===== src/rtl/uart_pkg.sv =====
// Shared UART receiver definitions: parity modes, receiver state encoding, bit-centre helper.
package uart_pkg;

  localparam logic [1:0] PAR_NONE = 2'd0;
  localparam logic [1:0] PAR_EVEN = 2'd1;
  localparam logic [1:0] PAR_ODD  = 2'd2;

  typedef enum logic [2:0] {
    IDLE,
    START,
    DATA,
    PARITY,
    STOP,
    BREAK_WAIT
  } rx_state_t;

  function automatic int unsigned mid_of(input int unsigned oversample);
    return oversample / 2;
  endfunction

endpackage


===== src/rtl/uart_rx_param_if.sv =====
// Receiver line/config inputs and valid-ready output bundle; master = receiver, slave = consumer.
interface uart_rx_param_if #(
  parameter int DATA_BITS = 8
);
  logic                 oversample_tick;
  logic                 rxd;
  logic [1:0]           cfg_parity;
  logic [DATA_BITS-1:0] data_out;
  logic                 out_valid;
  logic                 out_ready;
  logic                 parity_error;
  logic                 stop_error;
  logic                 break_detect;
  logic                 overrun_error;

  modport master (
    input  oversample_tick, rxd, cfg_parity, out_ready,
    output data_out, out_valid, parity_error, stop_error, break_detect, overrun_error
  );

  modport slave (
    output oversample_tick, rxd, cfg_parity, out_ready,
    input  data_out, out_valid, parity_error, stop_error, break_detect, overrun_error
  );
endinterface


===== src/rtl/uart_rx_sampler.sv =====
// 2-FF rxd synchroniser plus majority vote over the three samples around the bit centre.
// vote is valid on the decision tick (phase MID+1), combining two stored samples with the live one.
module uart_rx_sampler
  import uart_pkg::*;
#(
  parameter int OVERSAMPLE = 16,
  parameter int PH_W       = $clog2(OVERSAMPLE)
) (
  input  logic            clk,
  input  logic            reset,
  input  logic            tick,
  input  logic            rxd,
  input  logic [PH_W-1:0] phase,
  output logic            rxs,
  output logic            vote
);

  localparam int MID = int'(mid_of(OVERSAMPLE));
  localparam logic [PH_W-1:0] PH_MIDM1 = PH_W'(MID - 1);
  localparam logic [PH_W-1:0] PH_MID   = PH_W'(MID);

  logic       sync1_q, sync1_d;
  logic       sync2_q, sync2_d;
  logic [1:0] smp_q, smp_d;

  always_comb begin
    sync1_d = rxd;
    sync2_d = sync1_q;
    smp_d   = smp_q;
    if (tick && (phase == PH_MIDM1 || phase == PH_MID)) begin
      smp_d = {smp_q[0], sync2_q};
    end
  end

  always_ff @(posedge clk or posedge reset) begin
    if (reset) begin
      sync1_q <= 1'b1;
      sync2_q <= 1'b1;
      smp_q   <= 2'b11;
    end else begin
      sync1_q <= sync1_d;
      sync2_q <= sync2_d;
      smp_q   <= smp_d;
    end
  end

  assign rxs  = sync2_q;
  assign vote = (smp_q[1] & smp_q[0]) | (smp_q[1] & sync2_q) | (smp_q[0] & sync2_q);

endmodule


===== src/rtl/uart_rx_param.sv =====
// Oversampled UART receiver with parity/stop checking, break detection and a one-deep valid/ready output.
// Frame registers at the final stop decision tick; a completion while a frame is held and not accepted is dropped with overrun_error.
module uart_rx_param
  import uart_pkg::*;
#(
  parameter int DATA_BITS  = 8,
  parameter int OVERSAMPLE = 16,
  parameter int STOP_BITS  = 1
) (
  input  logic          clk,
  input  logic          reset,
  uart_rx_param_if.master rx
);

  localparam int MID  = int'(mid_of(OVERSAMPLE));
  localparam int PH_W = $clog2(OVERSAMPLE);
  localparam int BI_W = 4;
  localparam logic [PH_W-1:0] PH_DEC  = PH_W'(MID + 1);
  localparam logic [PH_W-1:0] PH_LAST = PH_W'(OVERSAMPLE - 1);

  rx_state_t            state_q, state_d;
  logic [PH_W-1:0]      phase_q, phase_d;
  logic [BI_W-1:0]      bit_q, bit_d;
  logic [DATA_BITS-1:0] shift_q, shift_d;
  logic [1:0]           par_mode_q, par_mode_d;
  logic                 par_acc_q, par_acc_d;
  logic                 perr_q, perr_d;
  logic                 serr_q, serr_d;
  logic                 zero_q, zero_d;
  logic [DATA_BITS-1:0] dout_q, dout_d;
  logic                 vld_q, vld_d;
  logic                 pe_q, pe_d;
  logic                 se_q, se_d;
  logic                 brk_q, brk_d;
  logic                 ovr_q, ovr_d;

  logic rxs, vote, dec, wrap, complete, is_brk, frame_se;

  uart_rx_sampler #(.OVERSAMPLE(OVERSAMPLE), .PH_W(PH_W)) u_sampler (
    .clk   (clk),
    .reset (reset),
    .tick  (rx.oversample_tick),
    .rxd   (rx.rxd),
    .phase (phase_q),
    .rxs   (rxs),
    .vote  (vote)
  );

  assign dec  = rx.oversample_tick && (phase_q == PH_DEC);
  assign wrap = rx.oversample_tick && (phase_q == PH_LAST);

  always_comb begin
    state_d    = state_q;
    phase_d    = phase_q;
    bit_d      = bit_q;
    shift_d    = shift_q;
    par_mode_d = par_mode_q;
    par_acc_d  = par_acc_q;
    perr_d     = perr_q;
    serr_d     = serr_q;
    zero_d     = zero_q;
    complete   = 1'b0;
    is_brk     = 1'b0;
    frame_se   = serr_q;

    if (rx.oversample_tick) begin
      phase_d = wrap ? '0 : phase_q + PH_W'(1);
    end

    case (state_q)
      IDLE: begin
        phase_d = '0;
        if (rx.oversample_tick && !rxs) begin
          state_d    = START;
          bit_d      = '0;
          par_mode_d = rx.cfg_parity;
          par_acc_d  = 1'b0;
          perr_d     = 1'b0;
          serr_d     = 1'b0;
          zero_d     = 1'b1;
        end
      end
      START: begin
        if (dec && vote) begin
          state_d = IDLE;
        end else if (wrap) begin
          state_d = DATA;
        end
      end
      DATA: begin
        if (dec) begin
          shift_d   = {vote, shift_q[DATA_BITS-1:1]};
          par_acc_d = par_acc_q ^ vote;
          zero_d    = zero_q & ~vote;
        end
        if (wrap) begin
          if (bit_q == BI_W'(DATA_BITS - 1)) begin
            bit_d   = '0;
            state_d = (par_mode_q == PAR_EVEN || par_mode_q == PAR_ODD) ? PARITY : STOP;
          end else begin
            bit_d = bit_q + BI_W'(1);
          end
        end
      end
      PARITY: begin
        if (dec) begin
          perr_d = (par_mode_q == PAR_ODD) ? ~(par_acc_q ^ vote) : (par_acc_q ^ vote);
          zero_d = zero_q & ~vote;
        end
        if (wrap) begin
          state_d = STOP;
        end
      end
      STOP: begin
        if (dec) begin
          frame_se = serr_q | ~vote;
          serr_d   = frame_se;
          // Completing at the last decision lets a back-to-back start edge be caught.
          if (bit_q == BI_W'(STOP_BITS - 1)) begin
            complete = 1'b1;
            is_brk   = zero_q & ~vote;
            state_d  = is_brk ? BREAK_WAIT : IDLE;
          end
        end
        if (wrap) begin
          bit_d = bit_q + BI_W'(1);
        end
      end
      BREAK_WAIT: begin
        phase_d = '0;
        if (rx.oversample_tick && rxs) begin
          state_d = IDLE;
        end
      end
      default: state_d = IDLE;
    endcase
  end

  always_comb begin
    dout_d = dout_q;
    pe_d   = pe_q;
    se_d   = se_q;
    vld_d  = vld_q & ~rx.out_ready;
    brk_d  = complete & is_brk;
    ovr_d  = 1'b0;
    if (complete && !is_brk) begin
      if (vld_q && !rx.out_ready) begin
        ovr_d = 1'b1;
      end else begin
        vld_d  = 1'b1;
        dout_d = shift_q;
        pe_d   = perr_q;
        se_d   = frame_se;
      end
    end
  end

  always_ff @(posedge clk or posedge reset) begin
    if (reset) begin
      state_q    <= IDLE;
      phase_q    <= '0;
      bit_q      <= '0;
      shift_q    <= '0;
      par_mode_q <= PAR_NONE;
      par_acc_q  <= 1'b0;
      perr_q     <= 1'b0;
      serr_q     <= 1'b0;
      zero_q     <= 1'b0;
      dout_q     <= '0;
      vld_q      <= 1'b0;
      pe_q       <= 1'b0;
      se_q       <= 1'b0;
      brk_q      <= 1'b0;
      ovr_q      <= 1'b0;
    end else begin
      state_q    <= state_d;
      phase_q    <= phase_d;
      bit_q      <= bit_d;
      shift_q    <= shift_d;
      par_mode_q <= par_mode_d;
      par_acc_q  <= par_acc_d;
      perr_q     <= perr_d;
      serr_q     <= serr_d;
      zero_q     <= zero_d;
      dout_q     <= dout_d;
      vld_q      <= vld_d;
      pe_q       <= pe_d;
      se_q       <= se_d;
      brk_q      <= brk_d;
      ovr_q      <= ovr_d;
    end
  end

  assign rx.data_out      = dout_q;
  assign rx.out_valid     = vld_q;
  assign rx.parity_error  = pe_q;
  assign rx.stop_error    = se_q;
  assign rx.break_detect  = brk_q;
  assign rx.overrun_error = ovr_q;

endmodule


===== src/flat_wrapper.sv =====
// flat-port wrapper written by rule: the top's interface ports become plain ports
module uart_rx_param_flat import uart_pkg::*;
#(
  parameter int DATA_BITS  = 8,
  parameter int OVERSAMPLE = 16,
  parameter int STOP_BITS  = 1
)
  (clk, reset, rx_oversample_tick, rx_rxd, rx_cfg_parity, rx_out_ready, rx_data_out, rx_out_valid, rx_parity_error, rx_stop_error, rx_break_detect, rx_overrun_error);
  uart_rx_param_if #(.DATA_BITS(DATA_BITS)) rx_i ();
  input  logic clk;
  input  logic reset;
  input wire logic [$bits(rx_i.oversample_tick)-1:0] rx_oversample_tick;
  input wire logic [$bits(rx_i.rxd)-1:0] rx_rxd;
  input wire logic [$bits(rx_i.cfg_parity)-1:0] rx_cfg_parity;
  input wire logic [$bits(rx_i.out_ready)-1:0] rx_out_ready;
  output wire logic [$bits(rx_i.data_out)-1:0] rx_data_out;
  output wire logic [$bits(rx_i.out_valid)-1:0] rx_out_valid;
  output wire logic [$bits(rx_i.parity_error)-1:0] rx_parity_error;
  output wire logic [$bits(rx_i.stop_error)-1:0] rx_stop_error;
  output wire logic [$bits(rx_i.break_detect)-1:0] rx_break_detect;
  output wire logic [$bits(rx_i.overrun_error)-1:0] rx_overrun_error;
  assign rx_i.oversample_tick = rx_oversample_tick;
  assign rx_i.rxd = rx_rxd;
  assign rx_i.cfg_parity = rx_cfg_parity;
  assign rx_i.out_ready = rx_out_ready;
  assign rx_data_out = rx_i.data_out;
  assign rx_out_valid = rx_i.out_valid;
  assign rx_parity_error = rx_i.parity_error;
  assign rx_stop_error = rx_i.stop_error;
  assign rx_break_detect = rx_i.break_detect;
  assign rx_overrun_error = rx_i.overrun_error;
  uart_rx_param #(.DATA_BITS(DATA_BITS), .OVERSAMPLE(OVERSAMPLE), .STOP_BITS(STOP_BITS)) u_core (.clk(clk), .reset(reset), .rx(rx_i));
endmodule

===== config.mk =====
export PLATFORM = asap7
export DESIGN_NAME = uart_rx_param_flat
export DESIGN_NICKNAME = d
export VERILOG_FILES = /design/src/rtl/uart_pkg.sv /design/src/rtl/uart_rx_param_if.sv /design/src/rtl/uart_rx_sampler.sv /design/src/rtl/uart_rx_param.sv /design/src/flat_wrapper.sv
export SDC_FILE = /design/constraint.sdc
export NUM_CORES = 1
export LEC_CHECK = 0
export ABC_AREA = 1
export BUFFER_PORTS_ARGS = -buffer_cell BUFx2_ASAP7_75t_R
export CORE_ASPECT_RATIO = 0.9
export CORE_MARGIN = 2.5
export CORE_UTILIZATION = 60
export CORNER = TC
export CTS_BUF_LIST = BUFx4_ASAP7_75t_R BUFx8_ASAP7_75t_R
export DETAILED_ROUTE_END_ITERATION = 6
export GPL_TIMING_DRIVEN = 0
export MAX_ROUTING_LAYER = M5
export PLACE_DENSITY_LB_ADDON = 0.15
export SYNTH_ARGS = -nofsm -noshare
export SYNTH_HDL_FRONTEND = slang
export SYNTH_SLANG_ARGS = --single-unit
export TNS_END_PERCENT = 5

===== constraint.sdc =====
# times in ps, capacitances in fF
create_clock -name clk -period 320 [get_ports clk]
set_input_delay 0 -clock clk [delete_from_list [all_inputs] [get_ports clk]]
set_output_delay 0 -clock clk [all_outputs]
set_load 2 [all_outputs]

==> results of run 1 <==
[power breakdown]
part           leakage (nW)  internal, mW  switching [mW]  total [mW]
Combinational          22.4         0.138           0.181       0.319
Sequential             6.73         0.176          0.0371       0.213
Clock                 0.944        0.0337          0.0557      0.0895
[area by class of cell]
type	instances	area, um^2	area share [%]
tie	42	1.84	4.32
sequential	42	15.9	37.5
tap	52	1.52	3.57
multi-input combinational	165	16.5	38.9
buffer	5	0.452	1.06
clock inverter	3	0.496	1.17
clock buffer	5	0.510	1.20
timing repair buffer	38	3.02	7.10
inverter	48	2.22	5.22
[repair_timing]
| item | 4_1_cts | 5_1_grt |
|---|---|---|
| hold buffers | 19 | 0 |
| setup buffers | 0 | 0 |
| hold endpoints to repair | 29 | 0 |
| resized for setup | 0 | 0 |
[sequential cells by signal (all words and copies together) (netlist names)]
signal	flops
u_core.zero_q	1
u_core.u_sampler.smp_q	2
u_core.serr_q	1
u_core.rx.stop_error	1
u_core.perr_q	1
u_core.u_sampler.rxs	1
u_core.rx.overrun_error	1
u_core.par_mode_q	2
u_core.shift_q	8
u_core.rx.parity_error	1
u_core.rx.data_out	8
u_core.state_q	3
u_core.rx.out_valid	1
u_core.par_acc_q	1
u_core.u_sampler.sync1_q	1
u_core.rx.break_detect	1
u_core.phase_q	4
u_core.bit_q	4
[Yosys cell counts]
cell type / instances
AND3x1_ASAP7_75t_R: 8
MAJx2_ASAP7_75t_R: 1
INVx1_ASAP7_75t_R: 42
NAND2x2_ASAP7_75t_R: 4
INVx3_ASAP7_75t_R: 1
AO22x1_ASAP7_75t_R: 1
OA21x2_ASAP7_75t_R: 7
BUFx2_ASAP7_75t_R: 3
NOR3x1_ASAP7_75t_R: 4
OAI22x1_ASAP7_75t_R: 1
OA211x2_ASAP7_75t_R: 1
NAND3x2_ASAP7_75t_R: 1
NOR2x2_ASAP7_75t_R: 3
AND3x4_ASAP7_75t_R: 1
DFFASRHQNx1_ASAP7_75t_R: 42
NOR2x1_ASAP7_75t_R: 30
NAND2x1_ASAP7_75t_R: 45
XOR2x2_ASAP7_75t_R: 2
AO21x2_ASAP7_75t_R: 1
XNOR2x2_ASAP7_75t_R: 1
BUFx3_ASAP7_75t_R: 1
OR3x1_ASAP7_75t_R: 11
AOI22x1_ASAP7_75t_R: 1
AO21x1_ASAP7_75t_R: 18
NAND3x1_ASAP7_75t_R: 2
BUFx6f_ASAP7_75t_R: 1
INVx2_ASAP7_75t_R: 5
AND2x2_ASAP7_75t_R: 10
TIEHIx1_ASAP7_75t_R: 1
OAI21x1_ASAP7_75t_R: 6
AOI21x1_ASAP7_75t_R: 6
[routing by layer]
metal,share of wire (%),GRT usage [%]
M6,0,-
M4,9.4,1.60
M5,2.3,1.14
M2,39,10.4
M7,0,-
M3,49,8.94
[kinds of logic (layout without fill, tap and decap cells)]
group / Yosys count / after routing
fa+ha+maj: 1 / 1
simple gates: 119 / 119
buf+inv: 53 / 99
xor+xnor: 3 / 3
other cells: 1 / 42
compound gates: 42 / 42
flops: 42 / 42
[critical path, stage by stage (launching register included)]
cell	delay (ps)
DFFASRHQNx1_ASAP7_75t_R	89
INVx1_ASAP7_75t_R	40
OR3x1_ASAP7_75t_R	45
INVx2_ASAP7_75t_R	20
AO21x2_ASAP7_75t_R	39
INVx2_ASAP7_75t_R	15
AO21x1_ASAP7_75t_R	17
AND2x2_ASAP7_75t_R	20
[how the worst min path moves through the flow]
stage	start	endpoint	slack [ps]	depth (start not counted)
2_1_floorplan	rx_rxd	u_core.u_sampler.sync1_q	-10	0
5_1_grt	rx_oversample_tick	u_core.phase_q[1]	2	5
6_report	rx_oversample_tick	u_core.phase_q[1]	2	5
3_3_place_gp	rx_rxd	u_core.u_sampler.sync1_q	5	1
3_5_place_dp	rx_rxd	u_core.u_sampler.sync1_q	6	1
4_1_cts	rx_oversample_tick	u_core.phase_q[1]	0.06	5
==> qor.tcl, run 1 <==
set qor(die_area_um2) 160
set qor(fin_util_pct) 75.7
set qor(design.core.area_um2) 56.1
set qor(cts.sinks) 42
set qor(fin_tns_setup_ps) 0
set qor(timing_worst_setup_path_type) {reg2reg}
set qor(dpl.cell_count) 373
set qor(synth_area_leader_cell) {DFFASRHQNx1_ASAP7_75t_R}
set qor(path_depth_of_the_worst_reg2reg_path) 7
set qor(worst_setup_path_end_kind) {register}
set qor(worstSetupStartpointType) {register}
set qor(max_cap_viol_count) 0
set qor(stdcell_area_um2) 42.5
set qor(fillers) 321
set qor(cts-buffers-inserted) 5
set qor(timing.hold.ws_ps) 2.16
set qor(drt-pass1-iter-count) 2
set qor(fmax_ghz) 3.35
set qor(yosys.area.top_type_share_pct) 45.3
set qor(synth_simple_gate_area_share_pct) 32.9
set qor(worst_slack_at_placement_ps) 23.1
set qor(syn_inst) 261
set qor(ys_seq_area_share_pct) 45.3
set qor(mappedNetlistArea_um2) 35.1
set qor(m3_length_um) 281
set qor(final_min_period_over_clock_period_pct) 93.4
set qor(floorplan.rows) 26
set qor(leakage_power_total_nw) 30.1
set qor(detail_route.wirelength_um) 576
set qor(post_detailed_placement_half_perimeter_wirelength_um) 448
set qor(timing_worst_slew_pin_value_ps) 68.2
set qor(worstPathMaxFanout) 6
set qor(mostFrequentLayoutCells) {NAND2x1_ASAP7_75t_R (45), DFFASRHQNx1_ASAP7_75t_R (42), TIEHIx1_ASAP7_75t_R (42)}
set qor(worst_setup_hold_path_clk_slew_ps) 26
set qor(slew-limit-headroom_pct) 78.7
set qor(routed_len_inst_um) 1.44
set qor(power_density_nw_per_um2) 14600
set qor(capturing_point_of_the_worst_reg2reg_path) {u_core.bit_q[2]}
set qor(area_growth_syn_to_layout_pct) 20.9
set qor(hold_viol) 0
set qor(synth_compound_gate_area_share_pct) 12.3
set qor(ctsHtreeMaxLevel) 2
set qor(vias) 2239
set qor(wl_m4_um) 54
set qor(stdcell_count) 400
set qor(dominant_combinational_cell_family_by_area_after_synthesis) {simple AND/OR/NAND/NOR gates}
set qor(routed_via_density) 5.60
set qor(synth_top_cells_by_area) {DFFASRHQNx1_ASAP7_75t_R (45%), NAND2x1_ASAP7_75t_R (11%), NOR2x1_ASAP7_75t_R (7.5%)}
set qor(mostFrequentLayoutCell) {NAND2x1_ASAP7_75t_R}
set qor(crit-reg2reg-launch) {u_core.state_q[2]}
set qor(critPathCapture) {u_core.bit_q[2]}
set qor(starting_density_of_the_core_pct) 62.6
set qor(power_uw) 622
set qor(final_max_slew_violation_count) 0
set qor(post_dp_cell_area_um2) 40.1
set qor(m2Wirelength_um) 227
set qor(synth_cell_types) 31
set qor(yosysWarnings) 1
set qor(io_pins) 20
set qor(synth_xor_xnor_area_share_pct) 1.37
set qor(finalCriticalPeriod_ps) 299
set qor(worst_skew_pair.late_latency_ps) 58
set qor(hold_path_class) {in2reg}
set qor(startpoint) {u_core.state_q[2]}
set qor(share_of_layout_cells_above_drive_strength_1_pct) 25.9
set qor(die_w_um) 13.1
set qor(dr.first_iter.drc_count) 39
set qor(setup_viol) 0
set qor(clk_path_buf_depth) 2
set qor(gr-total-overflow) 0
set qor(synth_adder_area_share_pct) 0.373
set qor(num_antenna_cells) 0
set qor(cts_tree) {done}
set qor(antenna_left) 0
set qor(cp_data_arrival_time_ps) 343
set qor(port-buffer-count) 18
set qor(synthesis.area_per_instance_um2) 0.135
set qor(final_nets) 354
set qor(global_route_wire_length_before_repair_um) 950
set qor(synth-seq-cells) 42
set qor(chipHeight_um) 12.3
set qor(globalRouteTotalUtil_pct) 5.93
set qor(clock-root-buffer) {BUFx4_ASAP7_75t_R}
set qor(ir_worst_vdd_v) 0.00412
set qor(fin_skew_ps) 3.83
set qor(status) {complete, no violations}
set qor(crit_path_required_time_ps) 365
set qor(drc_errors) 0
set qor(r2r_slack_ps) 21
set qor(finalWorstSetupSlack_ps) 21.2
set qor(place.gp.congestion) 0.600
set qor(grt_pass1_vias) 2066
set qor(setup_repair_after_global_routing_missed_its_margin) {no}
set qor(grt_max_degree) 25
No activity file was read; power rests on OpenSTA's default activity.
==> run 2: changes to the inputs <==
- ABC_AREA: 1 -> unset
- SYNTH_HIERARCHICAL: unset -> 1
- SYNTH_MINIMUM_KEEP_SIZE: unset -> 0
- TNS_END_PERCENT: 5 -> 30
==> qor.tcl, run 2 <==
set qor(worst_setup_path_end_kind) {register} ;# unchanged
set qor(worstSetupStartpointType) {register} ;# unchanged
set qor(timing.critical_path.cells) {MAJx2 > INVx1 > OR2x2 > AND4x1 > OA21x2 > BUFx3 > OA21x2} ;# was INVx1 > OR3x1 > INVx2 > AO21x2 > INVx2 > AO21x1 > AND2x2
set qor(area_growth_syn_to_layout_pct) 21.1 ;# was 20.9%
set qor(detail_route.wirelength_um) 536 ;# was 576 um
set qor(clock-root-buffer) {BUFx4_ASAP7_75t_R} ;# unchanged
set qor(max_cap_viol_count) 0 ;# unchanged
set qor(dominantRegCellSynth) {DFFASRHQNx1_ASAP7_75t_R} ;# unchanged
set qor(synth_area_leader_cell) {DFFASRHQNx1_ASAP7_75t_R} ;# unchanged
set qor(design.core.area_um2) 51.8 ;# was 56.1 um^2
set qor(hold_path_class) {in2async} ;# was in2reg
set qor(antenna_left) 0 ;# unchanged
set qor(cts_resized) 0 ;# unchanged
set qor(final_nets) 314 ;# was 354
set qor(yosys.cell_count.top_type) {DFFASRHQNx1_ASAP7_75t_R} ;# was NAND2x1_ASAP7_75t_R
set qor(crit-reg2reg-launch) {u_core/u_sampler/smp_q[0]} ;# was u_core.state_q[2]
set qor(ys_seq_area_share_pct) 49.3 ;# was 45.3%
set qor(final_max_slew_violation_count) 0 ;# unchanged
set qor(critPathTopFamily) {flip-flops} ;# unchanged
set qor(cts-buffers-inserted) 5 ;# unchanged
set qor(grt_max_degree) 39 ;# was 25
set qor(worst_path_max_delay_cell) {DFFASRHQNx1_ASAP7_75t_R} ;# unchanged
set qor(global_route_wire_length_before_repair_um) 898 ;# was 950 um
set qor(drt-pass1-iter-count) 2 ;# unchanged
set qor(mappedNetlistArea_um2) 32.3 ;# was 35.1 um^2
set qor(hold_viol) 0 ;# unchanged
set qor(synth_top_cells_by_area) {DFFASRHQNx1_ASAP7_75t_R (49%), OA21x2_ASAP7_75t_R (6.6%), NAND2x1_ASAP7_75t_R (5.2%)} ;# was DFFASRHQNx1_ASAP7_75t_R (45%), NAND2x1_ASAP7_75t_R (11%), NOR2x1_ASAP7_75t_R (7.5%)
set qor(share_of_layout_cells_above_drive_strength_1_pct) 38.1 ;# was 25.9%
set qor(syn_inst) 222 ;# was 261
set qor(post_cts_setup_driven_buffer_insertion_count) 0 ;# unchanged
set qor(slew-limit-headroom_pct) 65.2 ;# was 78.7%
set qor(routed_via_density) 6.18 ;# was 5.60
set qor(post_dp_cell_area_um2) 36.9 ;# was 40.1 um^2
set qor(finalCriticalPeriod_ps) 302 ;# was 299 ps
set qor(synthesis.area_per_instance_um2) 0.145 ;# was 0.135 um^2
set qor(stdcell_count) 357 ;# was 400
set qor(yosysWarnings) 34 ;# was 1
set qor(starting_density_of_the_core_pct) 62.3 ;# was 62.6%
set qor(yosys.area.top_type_share_pct) 49.3 ;# was 45.3%
set qor(floorplan.rows) 25 ;# was 26
set qor(grt_pass1_vias) 1964 ;# was 2066
set qor(chipHeight_um) 12.0 ;# was 12.3 um
set qor(fin_tns_setup_ps) 0 ;# unchanged
set qor(mostFrequentLayoutCells) {DFFASRHQNx1_ASAP7_75t_R (42), TIEHIx1_ASAP7_75t_R (42), BUFx2_ASAP7_75t_R (39)} ;# was NAND2x1_ASAP7_75t_R (45), DFFASRHQNx1_ASAP7_75t_R (42), TIEHIx1_ASAP7_75t_R (42)
set qor(worst_skew_pair.late_latency_ps) 56 ;# was 58 ps
set qor(fillers) 261 ;# was 321
set qor(critPathCapture) {u_core/rx.data_out[6]} ;# was u_core.bit_q[2]
set qor(die_w_um) 12.7 ;# was 13.1 um
set qor(fin_skew_ps) 3.46 ;# was 3.83 ps
set qor(setup_viol) 0 ;# unchanged
set qor(gr-total-overflow) 0 ;# unchanged
set qor(fmax_ghz) 3.31 ;# was 3.35 GHz
set qor(startpoint) {u_core/u_sampler/smp_q[0]} ;# was u_core.state_q[2]
set qor(cpMostUsedCell) {OA21x2_ASAP7_75t_R} ;# was INVx2_ASAP7_75t_R
set qor(timing_worst_setup_path_type) {reg2reg} ;# unchanged
set qor(cts.sinks) 42 ;# unchanged
set qor(cpPeakStageDelay_ps) 72 ;# was 89 ps
set qor(die_area_um2) 152 ;# was 160 um^2
set qor(depth_of_the_critical_timing_path_with_buffers_and_inverters_included) 7 ;# unchanged
set qor(combined_buffer_and_inverter_count_along_the_critical_path) 2 ;# was 3
set qor(timing_worst_slew_pin_value_ps) 111 ;# was 68.2 ps
set qor(r2r_slack_ps) 18 ;# was 21 ps
set qor(synth-seq-cells) 42 ;# unchanged
set qor(globalRouteTotalUtil_pct) 5.82 ;# was 5.93%
set qor(num_antenna_cells) 0 ;# unchanged
set qor(leakage_power_total_nw) 29.0 ;# was 30.1 nW
set qor(capturing_point_of_the_worst_reg2reg_path) {u_core/rx.data_out[6]} ;# was u_core.bit_q[2]
set qor(synth_async_sr_flop_share_pct) 100 ;# unchanged
set qor(worst_slack_at_placement_ps) 22.6 ;# was 23.1 ps
set qor(worstPathMaxFanout) 10 ;# was 6
set qor(status) {complete, no violations} ;# unchanged
set qor(cp_data_arrival_time_ps) 342 ;# was 343 ps
set qor(path_depth_of_the_worst_reg2reg_path) 7 ;# unchanged
set qor(drc_errors) 0 ;# unchanged
set qor(synth_cell_types) 33 ;# was 31
set qor(vias) 2205 ;# was 2239
set qor(io_pins) 20 ;# unchanged
set qor(routed_len_inst_um) 1.50 ;# was 1.44 um
set qor(dpl.cell_count) 331 ;# was 373
set qor(ir_worst_vdd_v) 0.00399 ;# was 0.00412 V
set qor(yosys-top-cells-count) {DFFASRHQNx1_ASAP7_75t_R (42), INVx1_ASAP7_75t_R (33), OA21x2_ASAP7_75t_R (21)} ;# was NAND2x1_ASAP7_75t_R (45), DFFASRHQNx1_ASAP7_75t_R (42), INVx1_ASAP7_75t_R (42)
set qor(setup_repair_after_global_routing_missed_its_margin) {no} ;# unchanged
set qor(cts_tree) {done} ;# unchanged
set qor(place.gp.congestion) 0.560 ;# was 0.600
set qor(worst_setup_hold_path_clk_slew_ps) 23 ;# was 26 ps
set qor(post_detailed_placement_half_perimeter_wirelength_um) 392 ;# was 448 um
set qor(final_min_period_over_clock_period_pct) 94.5 ;# was 93.4%
set qor(stdcell_area_um2) 39.1 ;# was 42.5 um^2
set qor(dr.first_iter.drc_count) 13 ;# was 39
set qor(clk_path_buf_depth) 2 ;# unchanged
set qor(port-buffer-count) 19 ;# was 18
set qor(power_density_nw_per_um2) 13400 ;# was 14600 nW/um^2
set qor(ctsHtreeMaxLevel) 2 ;# unchanged
set qor(crit_path_required_time_ps) 360 ;# was 365 ps
set qor(finalWorstSetupSlack_ps) 17.5 ;# was 21.2 ps
run 2: power by group:
group	leakage (nW)	internal, mW	switching [mW]
Sequential	6.99	0.175	0.0325
Combinational	21.3	0.121	0.120
Clock	0.699	0.0300	0.0474
run 2: final cells by class:
cell class	instances	area, um^2	share of cell area [%]
repair buffers	38	2.97	7.61
clock buffers	5	0.510	1.31
plain buffers	8	0.773	1.98
clock inverters	2	0.117	0.299
well taps	50	1.46	3.73
flip-flops and latches	42	15.9	40.7
inverters	37	1.71	4.37
tie cells	42	1.84	4.70
multi-input cells	133	13.8	35.3
run 2: per-stage QoR:
stage	utilization [%]	hold WS [ps]	power (mW)
after floorplan	-	-10.4	0.414
after global placement	71.2	5.44	0.440
after detailed placement	71.2	5.55	0.442
after CTS	74.8	1.72	0.524
after global routing	75.5	0.885	0.545
final	75.5	1.11	0.525
run 2: layer usage:
layer | routed length, um | GRT usage [%] | vias up | share of wire (%)
M7 | 0 | - | - | 0
M6 | 0 | - | 0 | 0
M5 | 15 | 1.26 | 0 | 2.8
M4 | 48 | 1.58 | 17 | 9.0
M3 | 265 | 8.91 | 120 | 49
M2 | 207 | 9.92 | 1213 | 39
M1 | - | - | 855 | -
run 2: cells by family (layout without fill, tap and decap cells):
family / after synthesis / count (layout) / share of synthesized area [%]
and+or+nand+nor: 71 / 71 / 20.7
AOI/OAI and AO/OA: 55 / 55 / 18.6
DFF: 42 / 42 / 49.3
buffers and inverters: 45 / 90 / 7.68
xor gates and xnor gates: 6 / 6 / 2.98
other: 2 / 42 / 0.271
adders and majority gates: 1 / 1 / 0.407
run 2: repair_timing:
item                                    4_1_cts  5_1_grt
endpoints found under the setup margin        0        0
hold buffers                                 17        0
endpoints found under the hold margin        11        0
run 2: worst min-delay path by stage:
stage | from | endpoint | slack [ps] | cells after the start
after floorplan | rx_rxd | u_core/u_sampler/sync1_q | -10 | 0
after global placement | rx_rxd | u_core/u_sampler/sync1_q | 5 | 1
after detailed placement | rx_rxd | u_core/u_sampler/sync1_q | 6 | 1
after CTS | rx_out_ready | u_core/rx.overrun_error | 2 | 5
after global routing | reset | u_core/shift_q[7] | 0.9 | 4
final | reset | u_core/shift_q[7] | 1 | 4
run 2: worst reg2reg max path: cells and delay by family (launching register included):
family / cells / stage delay, ps
AND/OR/NAND/NOR: 2 / 72
adder cells (fa/ha/maj): 1 / 35
buffers and inverters: 2 / 53
AO/OA/AOI/OAI: 2 / 56
flip-flops: 1 / 72
==> run 3: changes to the inputs <==
- CORE_UTILIZATION: 60 -> 45
- PLACE_DENSITY_LB_ADDON: 0.15 -> unset
- REMOVE_ABC_BUFFERS: unset -> 1
==> qor.tcl, run 3 (synthesized netlist as in run 2, its figures left out) <==
set qor(clk_path_buf_depth) 2 ;# unchanged
set qor(place.gp.congestion) 0.550 ;# was 0.560
set qor(slew-limit-headroom_pct) 68.8 ;# was 65.2%
set qor(internal_power_uw) 346 ;# was 326 uW
set qor(ir_worst_vdd_v) 0.00286 ;# was 0.00399 V
set qor(timing.critical_path.cells) {INVx1 > OR4x2 > AO21x1 > XOR2x2 > AND2x2} ;# was MAJx2 > INVx1 > OR2x2 > AND4x1 > OA21x2 > BUFx3 > OA21x2
set qor(die_w_um) 13.9 ;# was 12.7 um
set qor(fillers) 389 ;# was 261
set qor(setup_repair_after_global_routing_missed_its_margin) {no} ;# unchanged
set qor(worst_setup_hold_path_clk_slew_ps) 25 ;# was 23 ps
set qor(grt_max_degree) 17 ;# was 39
set qor(clock-root-buffer) {BUFx4_ASAP7_75t_R} ;# unchanged
set qor(final_nets) 315 ;# was 314
set qor(power_density_nw_per_um2) 13900 ;# was 13400 nW/um^2
set qor(finalCriticalPeriod_ps) 301 ;# was 302 ps
set qor(globalRouteTotalUtil_pct) 5.18 ;# was 5.82%
set qor(final_min_period_over_clock_period_pct) 93.9 ;# was 94.5%
set qor(routed_via_density) 5.93 ;# was 6.18
set qor(power.clock.fraction_pct) 16.4 ;# was 14.7%
set qor(cpPeakStageDelay_ps) 84 ;# was 72 ps
set qor(global_route_wire_length_before_repair_um) 938 ;# was 898 um
set qor(worstPathMaxFanout) 11 ;# was 10
set qor(fin_skew_ps) 3.91 ;# was 3.46 ps
set qor(io_pins) 20 ;# unchanged
set qor(num_antenna_cells) 0 ;# unchanged
set qor(power.share.combinational_pct) 45.5 ;# was 45.9%
set qor(multi_input_comb_area_um2) 13.9 ;# was 13.8 um^2
set qor(ctsHtreeMaxLevel) 2 ;# unchanged
set qor(mostFrequentLayoutCells) {DFFASRHQNx1_ASAP7_75t_R (42), TIEHIx1_ASAP7_75t_R (42), BUFx2_ASAP7_75t_R (36)} ;# was DFFASRHQNx1_ASAP7_75t_R (42), TIEHIx1_ASAP7_75t_R (42), BUFx2_ASAP7_75t_R (39)
set qor(cp_data_arrival_time_ps) 344 ;# was 342 ps
set qor(hold_path_class) {in2reg} ;# was in2async
set qor(drt-pass1-iter-count) 3 ;# was 2
set qor(max_cap_viol_count) 0 ;# unchanged
set qor(swShare_pct) 37.1 ;# was 38.0%
set qor(cts-buffers-inserted) 5 ;# unchanged
set qor(grt_pass1_vias) 1953 ;# was 1964
set qor(design.core.area_um2) 69.3 ;# was 51.8 um^2
set qor(crit_path_required_time_ps) 363 ;# was 360 ps
set qor(timing_worst_setup_path_type) {reg2reg} ;# unchanged
set qor(worst_path_max_delay_cell) {DFFASRHQNx1_ASAP7_75t_R} ;# unchanged
set qor(area_growth_syn_to_layout_pct) 22.6 ;# was 21.1%
set qor(fin_tns_setup_ps) 0 ;# unchanged
set qor(starting_density_of_the_core_pct) 46.5 ;# was 62.3%
set qor(setup_viol) 0 ;# unchanged
set qor(worstSetupStartpointType) {register} ;# unchanged
set qor(cts_tree) {done} ;# unchanged
set qor(worst_skew_pair.late_latency_ps) 56 ;# about the same
set qor(vias) 2178 ;# was 2205
set qor(cts.sinks) 42 ;# unchanged
set qor(status) {complete, no violations} ;# unchanged
set qor(final_max_slew_violation_count) 0 ;# unchanged
set qor(hold_viol) 0 ;# unchanged
set qor(timing_worst_slew_pin_value_ps) 99.8 ;# was 111 ps
set qor(drc_errors) 0 ;# unchanged
set qor(p_seq_share_pct) 38.1 ;# was 39.4%
set qor(seqCellArea_um2) 15.9 ;# unchanged
set qor(switching_power_uw) 205 ;# was 200 uW
set qor(dr.first_iter.drc_count) 18 ;# was 13
set qor(share_of_layout_cells_above_drive_strength_1_pct) 38.8 ;# was 38.1%
set qor(die_area_um2) 181 ;# was 152 um^2
set qor(detail_route.wirelength_um) 573 ;# was 536 um
set qor(leakage_power_total_nw) 29.2 ;# was 29.0 nW
set qor(post_detailed_placement_half_perimeter_wirelength_um) 410 ;# was 392 um
set qor(fmax_ghz) 3.33 ;# was 3.31 GHz
set qor(timing.hold.ws_ps) 5.04 ;# was 1.11 ps
set qor(gr-total-overflow) 0 ;# unchanged
set qor(routed_len_inst_um) 1.56 ;# was 1.50 um
set qor(antenna_left) 0 ;# unchanged
set qor(worst_setup_path_end_kind) {register} ;# unchanged
set qor(floorplan.rows) 29 ;# was 25
set qor(port-buffer-count) 19 ;# unchanged
set qor(chipHeight_um) 13.0 ;# was 12.0 um
## run 3: cell count changes in the layout (fill, tap and decap cells not counted), sizes merged
cell | before | now
BUF | 51 | 53
INV | 39 | 38
OA21 | 21 | 22
## run 3: repair_timing
action	in CTS	in global routing
setup buffers	2	6
setup endpoints to repair	13	1
resized for setup	1	0
hold buffers	17	0
hold endpoints to repair	22	0
gates cloned	1	0
## run 3: final timing paths
| path | startpoint | to | slack, ps | cells past startpoint |
|---|---|---|---|---|
| setup reg to reg | u_core/state_q[1] | u_core/bit_q[2] | 19 | 5 |
| setup / recovery | u_core/state_q[1] | u_core/bit_q[2] | 19 | 5 |
| max in group asynchronous | reset | u_core/rx.data_out[1] | 205 | 7 |
| hold / removal | rx_out_ready | u_core/rx.overrun_error | 5 | 5 |
| min in group asynchronous | reset | u_core/u_sampler/sync1_q | 12 | 6 |
| hold reg to reg | u_core/u_sampler/sync1_q | u_core/u_sampler/rxs | 47 | 1 |
## run 3: through the flow
stage,power [mW],setup slack (ps),util [%],cells,area (um^2)
CTS,0.539,8.04,56.2,361,39.0
detailed placement,0.438,-10.7,52.9,333,36.7
global placement,0.436,-13.9,52.4,331,36.3
global route,0.573,9.20,57.1,367,39.6
finish,0.551,19.4,57.1,367,39.6
floorplan,0.406,17.6,-,254,33.2
## run 3: routing by layer
| layer | vias to the layer above | GRT usage, % | wire length, um |
|---|---|---|---|
| M2 | 1238 | 8.84 | 238 |
| M4 | 17 | 1.34 | 31 |
| M7 | - | - | 0 |
| M1 | 860 | - | - |
| M5 | 0 | 1.02 | 13 |
| M3 | 63 | 8.05 | 289 |
| M6 | 0 | - | 0 |
## run 3: power by group through the flow
stage | registers, mW | logic [mW] | clock network, mW
2_1_floorplan | 0.218 | 0.189 | 0
3_3_place_gp | 0.224 | 0.212 | 0
4_1_cts | 0.214 | 0.232 | 0.0930
5_1_grt | 0.213 | 0.263 | 0.0971
3_5_place_dp | 0.224 | 0.214 | 0
6_report | 0.210 | 0.251 | 0.0904
## run 3: cell type report
cell class | count | area share (%)
repair buffers | 46 | 9.43
flip-flops and latches | 42 | 40.2
tie cells | 42 | 4.64
inverters | 37 | 4.31
multi-input cells | 134 | 35.1
clock inverters | 1 | 0.184
clock buffers | 7 | 1.81
well taps | 58 | 4.27
## run 3: critical path, delay by kind of cell, from the launching register on
family	cells	cell delay [ps]
compound gates	1	38
xor+xnor	1	36
buf+inv	1	37
flops	1	84
simple gates	2	88
